### config.mk
export PLATFORM = ihp-sg13g2
export DESIGN_NAME = ccd_frame_capture
export DESIGN_NICKNAME = d
export VERILOG_FILES = /design/src/rtl/ccd_frame_capture.sv
export SDC_FILE = /design/constraint.sdc
export NUM_CORES = 1
export LEC_CHECK = 0
export CAP_MARGIN = 20
export CELL_PAD_IN_SITES_DETAIL_PLACEMENT = 0
export CELL_PAD_IN_SITES_GLOBAL_PLACEMENT = 1
export CORE_ASPECT_RATIO = 1.2
export CORE_UTILIZATION = 36
export DETAILED_ROUTE_END_ITERATION = 8
export DONT_BUFFER_PORTS = 1
export HOLD_SLACK_MARGIN = 0.03
export PLACE_DENSITY_LB_ADDON = 0.1
export SLEW_MARGIN = 5
export SYNTH_ARGS = -nofsm -noshare
export SYNTH_HDL_FRONTEND = slang
export SYNTH_SLANG_ARGS = --single-unit
### constraint.sdc
create_clock -name iCLK -period 2.7 [get_ports iCLK]
set_input_delay 0.135 -clock iCLK [delete_from_list [all_inputs] [get_ports iCLK]]
set_output_delay 0.135 -clock iCLK [all_outputs]
set_load 0.01 [all_outputs]
### src/rtl/ccd_frame_capture.sv
// Sensor-side Bayer pixel capture: registers the raw camera stream, gates whole frames
// under start/stop control and emits qualified pixels with X/Y coordinates and a frame count.
module ccd_frame_capture #(
  parameter int DATA_W     = 12,
  parameter int LINE_WIDTH = 1280,
  parameter int X_W        = 11,
  parameter int Y_W        = 11,
  parameter int FCNT_W     = 32
) (
  input  logic              iCLK,
  input  logic              iRST,
  input  logic [DATA_W-1:0] iDATA,
  input  logic              iFVAL,
  input  logic              iLVAL,
  input  logic              iSTART,
  input  logic              iEND,
  output logic [DATA_W-1:0] oDATA,
  output logic              oDVAL,
  output logic [X_W-1:0]    oX_Cont,
  output logic [Y_W-1:0]    oY_Cont,
  output logic [FCNT_W-1:0] oFrame_Cont,
  output logic              oBusy
);

  typedef enum logic [1:0] {IDLE, WAIT_FRAME, CAPTURE} state_t;

  localparam logic [X_W-1:0] X_LAST = X_W'(LINE_WIDTH - 1);

  state_t            state, state_next;
  logic [DATA_W-1:0] s_data;
  logic              s_fval, s_fval_d, s_lval, s_lval_d;
  logic              run;
  logic [X_W-1:0]    x, x_cur;
  logic [Y_W-1:0]    y, y_cur;
  logic              fval_rise, fval_fall, lval_fall;
  logic              frame_start, cap_en;

  // NOTE: every clocked process uses non-blocking assignments so all registers
  // update from the same pre-edge values, independent of process ordering.
  always_ff @(posedge iCLK or negedge iRST) begin
    if (!iRST) begin
      s_data   <= '0;
      s_fval   <= 1'b0;
      s_fval_d <= 1'b0;
      s_lval   <= 1'b0;
      s_lval_d <= 1'b0;
    end else begin
      s_data   <= iDATA;
      s_fval   <= iFVAL;
      s_fval_d <= s_fval;
      s_lval   <= iLVAL;
      s_lval_d <= s_lval;
    end
  end

  // Stop has priority so a simultaneous start/stop leaves capture disarmed.
  always_ff @(posedge iCLK or negedge iRST) begin
    if (!iRST)       run <= 1'b0;
    else if (iEND)   run <= 1'b0;
    else if (iSTART) run <= 1'b1;
  end

  assign fval_rise = s_fval & ~s_fval_d;
  assign fval_fall = ~s_fval & s_fval_d;
  assign lval_fall = ~s_lval & s_lval_d;

  always_ff @(posedge iCLK or negedge iRST) begin
    if (!iRST) state <= IDLE;
    else       state <= state_next;
  end

  // NOTE: the default assignment first guarantees no latch on any path.
  always_comb begin
    state_next = state;
    case (state)
      IDLE:       if (run) state_next = WAIT_FRAME;
      WAIT_FRAME: begin
        if (!run)           state_next = IDLE;
        else if (fval_rise) state_next = CAPTURE;
      end
      CAPTURE:    if (fval_fall) state_next = run ? WAIT_FRAME : IDLE;
      default:    state_next = IDLE;
    endcase
  end

  // A pixel coincident with the FVAL rise belongs to the new frame at (0,0).
  assign frame_start = (state == WAIT_FRAME) & run & fval_rise;
  assign cap_en      = s_lval & s_fval & ((state == CAPTURE) | frame_start);
  assign x_cur       = frame_start ? '0 : x;
  assign y_cur       = frame_start ? '0 : y;

  always_ff @(posedge iCLK or negedge iRST) begin
    if (!iRST) begin
      oDATA       <= '0;
      oDVAL       <= 1'b0;
      oX_Cont     <= '0;
      oY_Cont     <= '0;
      oFrame_Cont <= '0;
      x           <= '0;
      y           <= '0;
    end else begin
      oDVAL <= cap_en;
      if (frame_start) begin
        oFrame_Cont <= oFrame_Cont + 1'b1;
        x           <= '0;
        y           <= '0;
      end
      if (cap_en) begin
        oDATA   <= s_data;
        oX_Cont <= x_cur;
        oY_Cont <= y_cur;
        if (x_cur == X_LAST) begin
          x <= '0;
          y <= y_cur + 1'b1;
        end else begin
          x <= x_cur + 1'b1;
        end
      end else if ((state == CAPTURE) && lval_fall && (x != '0)) begin
        // Short line: move to the next row; an exact-length line has already wrapped.
        x <= '0;
        y <= y + 1'b1;
      end
    end
  end

  assign oBusy = (state == CAPTURE);

endmodule

==> results <==
- After floorplanning, the core was divided into 43 placement rows.
- The die covers 35000 um^2.
- The critical path crosses 6 cells after its start point.
- For this run, the number of Yosys warnings is 1.
- The detailed router finished its first iteration with 58 violations.
- The launch instance of the worst register-to-register path is state[1]$_DFFE_PN0P_.
- VDD sags by at most 0.00293 V.
- Measured against its own limit, the worst slew margin works out to 0.857.
- The checks that failed: negative hold slack, max-fanout violations.
- The number of CTS-inserted buffers is 17.
- STA classifies the critical path endpoint as a flip-flop.
- The total negative slack for setup checks is 0 ns.
- The count of final max-slew check failures is 0.
- Summed over all nets, the half-perimeter wirelength after detailed placement is 9220 um.
- In the synthesized netlist the dominant register cell turns out to be sg13g2_dfrbpq_1.
- The worst setup path is of the reg2reg kind.
- After technology mapping, the gate count stands at 392.
- The count of input and output buffers is 0.
- The effective utilization at floorplan is 0.371.
- Broken down by cell family, the worst path's largest delay share belongs to simple AND/OR/NAND/NOR gates.
- The flow ran to the end, but the final reports show violations.
- The tightest hold path in the finished design has a slack of -0.0372 ns.
- The number of nets in the layout is 456.
- In the final layout, the multi-input gates occupy 2770 um^2.
- The utilization after layout is 0.419.
- TritonCTS built the clock tree.
- Counting the fill cells in the layout gives 1313.
- The reg-to-reg setup timing slack is 1.00 ns.
- Summing all flip-flop and latch instances after layout gives 5290 um^2.
- Summed over all layers, the routed wires come to 13900 um.
- Power comes to 0.00382 W.
- The critical path startpoint category is a flip-flop.
- The first detailed-routing pass ran for 4 iterations.
- After clock tree synthesis, the clock-pin slew on the worst setup and hold paths is 0.03 ns.
- In this run the worst path has a maximum fanout of 8.
- The total power per unit cell area is 407 nW/um^2.
- The fraction of post-synthesis cell area in the top cell type by area is 0.635.
- The number of buffers and inverters on the critical path is 1.
- The largest net degree at the start of global routing is 62.
- The overall die width is 174 um.
- The number of antenna cells inserted is 0.
- In the post-synthesis netlist, the cell with the most instances is sg13g2_dfrbpq_1.
- The finished layout holds 440 standard cells, fillers aside.
- The share of power burned in the clock network is 0.350.
- Setup violations remaining at the end of the flow were counted as 0.
- The area added between synthesis and finish is 12.9%.
- Detailed routing inserted a total of 2822 vias.
- By area the synthesized netlist is led by sg13g2_dfrbpq_1, sg13g2_mux2_1, sg13g2_xnor2_1.
- The number of nets still failing antenna checks after routing is 0.
- The number of H-tree branching levels is 4.
- After detailed routing, the average wire length per cell comes to 31.6 um.
- By count the netlist is led by sg13g2_dfrbpq_1, sg13g2_nand2_1, sg13g2_nand3_1.
- Counting I/O delays and the setup requirement, the final critical path takes 1.70 ns.
- For the worst flop-to-flop path, the logic depth is 6.
- The max-fanout violation count is 1.
- Routability-driven placement finished with a final weighted congestion of 0.497.
- Of the total power, the share spent switching nets is 0.148.
- STA puts the critical path data required time at 2.88 ns.
- The proportion of power drawn by combinational gates is 0.029.
- The tree is rooted in a sg13g2_buf_8.
- The share of total power dissipated in sequential elements is 0.621.
- In this run the worst hold path is classified as in2async.
- For the final database, setup skew stands at 0.00584 ns.
- The first global-routing pass estimated 20900 um of wire.
- The synthesized net count is 410.
- The height of the die is 202 um.
- The internal portion of the total power is 0.00326 W.
- The residual DRC count is 0.
- The insertion delay of the later-clocked pin in the worst-skew pair is 0.30 ns.
- The share of the Yosys chip area taken by registers is 0.635.
- The number of setup buffers added after CTS is 0.
- After synthesis, the netlist uses 29 different library cells.
- The clock passes through at most 2 buffers.
- In this run the standard cell core region covers 22500 um^2.
- The max-cap check violation count is 0.
- The cell area that synthesis handed to floorplanning was 8330 um^2.
- The aggregate global-route resource usage is 0.0534.
- Of the available clock period, the critical path in the final layout requires 0.629.
- Traced cell by cell, the critical path runs through nand3b_1 > nor4_2 > and4_1 > buf_1 > nand4_1 > xnor2_1.
- The post-synthesis sequential element count is 108.
- Setup repair after global routing left no endpoint under its margin.
- The number of vias per cell is 6.41.
- For this design the total switching power over the nets is 0.000568 W.
- The slowest stage of the critical path belongs to the cell sg13g2_nor4_2.
- The reported leakage power is 875 nW.
- STA puts the critical path data arrival time at 1.88 ns.
- The synthesized design spends more area on one cell type than any other, namely sg13g2_dfrbpq_1.
- For this run the aggregate overflow at the end of global routing stands at 0.
- The ratio of cells with drive above 1 in the final layout is 0.0432.
- The via count of the first global-routing pass came to 3015.
- For this design the top-level I/O count stands at 86.
- The tap cell count is 0.
- Once placement completed, the tool counted placed cells totaling 392.
- The number of endpoints with negative hold slack in the final report is 50.
- The average instance in the mapped netlist occupies 21.2 um^2.
- The clock drives 108 sinks.
- The transition time at the pin with the least slew margin is 0.358 ns.
- The initial antenna violation count is 0.
- The largest single stage delay on the critical path is 0.37 ns.
- In this run the critical register-to-register path is captured at oFrame_Cont[20]$_DFFE_PN0P_.
- The highest attainable clock frequency is 589 MHz.
==> layout make-up <==
class / count / share of cell area
clock inverter: 4 / 0.00232
inverter: 15 / 0.00868
clock buffer: 17 / 0.0797
timing repair buffer: 44 / 0.0523
sequential: 108 / 0.563
multi-input combinational: 252 / 0.294
==> cells in the final DEF, fill, tap and decap left out <==
master	n
sg13g2_dfrbpq_1	108
sg13g2_nand2_1	41
sg13g2_nand3_1	28
sg13g2_mux2_1	27
sg13g2_xnor2_1	26
sg13g2_buf_1	25
sg13g2_o21ai_1	21
sg13g2_nor2_1	21
sg13g2_inv_1	19
sg13g2_dlygate4sd3_1	19
sg13g2_buf_16	16
sg13g2_xor2_1	13
sg13g2_nand4_1	12
sg13g2_and2_1	10
sg13g2_nor3_1	9
sg13g2_and3_1	8
sg13g2_nand2b_1	7
sg13g2_and4_1	7
sg13g2_a21o_1	5
sg13g2_a21oi_1	5
sg13g2_nor4_1	4
sg13g2_or2_1	2
sg13g2_nand3b_1	1
sg13g2_or2_2	1
sg13g2_a22oi_1	1
sg13g2_or3_1	1
sg13g2_nor4_2	1
sg13g2_nor2b_1	1
sg13g2_buf_8	1
==> power groups by stage <==
stage | sequential, W | clock [W] | combinational [W]
final | 0.00237 | 0.00134 | 0.000110
after global routing | 0.00239 | 0.00142 | 0.000124
after CTS | 0.00238 | 0.00137 | 0.000105
after detailed placement | 0.00240 | 0 | 0.0000794
after global placement | 0.00240 | 0 | 0.0000780
after floorplan | 0.00237 | 0 | 0.0000700
==> how the worst max path moves through the flow <==
| stage | start | endpoint | slack (ns) |
|---|---|---|---|
| 5_1_grt | state[1]$_DFFE_PN0P_ | oFrame_Cont[20]$_DFFE_PN0P_ | 0.85 |
| 4_1_cts | state[1]$_DFFE_PN0P_ | oFrame_Cont[20]$_DFFE_PN0P_ | 0.98 |
| 3_5_place_dp | state[1]$_DFFE_PN0P_ | oFrame_Cont[20]$_DFFE_PN0P_ | 0.97 |
| 2_1_floorplan | state[1]$_DFFE_PN0P_ | oFrame_Cont[19]$_DFFE_PN0P_ | 1.38 |
| 3_3_place_gp | state[1]$_DFFE_PN0P_ | oFrame_Cont[20]$_DFFE_PN0P_ | 1.03 |
| 6_report | state[1]$_DFFE_PN0P_ | oFrame_Cont[20]$_DFFE_PN0P_ | 1.00 |
==> sequential cells by signal, indices dropped and copies added (netlist names), 2 cells and up <==
name,flops
s_data,12
oX_Cont,11
y,11
x,11
oFrame_Cont,32
oDATA,12
oY_Cont,11
state,2
==> logic make-up (layout without fill, tap and decap cells) <==
family                    Yosys count  count (layout)  share of synthesized area
DFF                               108             108                      0.635
AOI/OAI and AO/OA                  32              32                     0.0373
and+or+nand+nor                   154             154                      0.168
xor gates and xnor gates           39              39                     0.0680
muxes                              27              27                     0.0588
buffers and inverters              32              80                     0.0322
==> layer usage <==
| layer | vias up | wire length [um] | GRT usage |
|---|---|---|---|
| Metal1 | 1516 | - | - |
| Metal3 | 3 | 6470 | 0.0894 |
| Metal4 | 0 | 4 | 0 |
| Metal5 | - | 0 | 0 |
| Metal2 | 1303 | 7450 | 0.128 |
==> repair_timing <==
item | in CTS | in global routing
endpoints found under the hold margin | 63 | 2
resized for setup | 0 | 0
hold buffers | 17 | 2
==> stage by stage <==
step	worst slack [ns]	cell area, um^2	hold WS (ns)
after floorplan	1.38	8330	0.167
after global placement	1.03	8260	0.167
after detailed placement	0.975	8260	0.167
after CTS	0.980	9310	0.0343
after global routing	0.854	9400	0.0644
final	1.00	9400	-0.0372
Note: power is estimated with default switching activity, not from simulation.
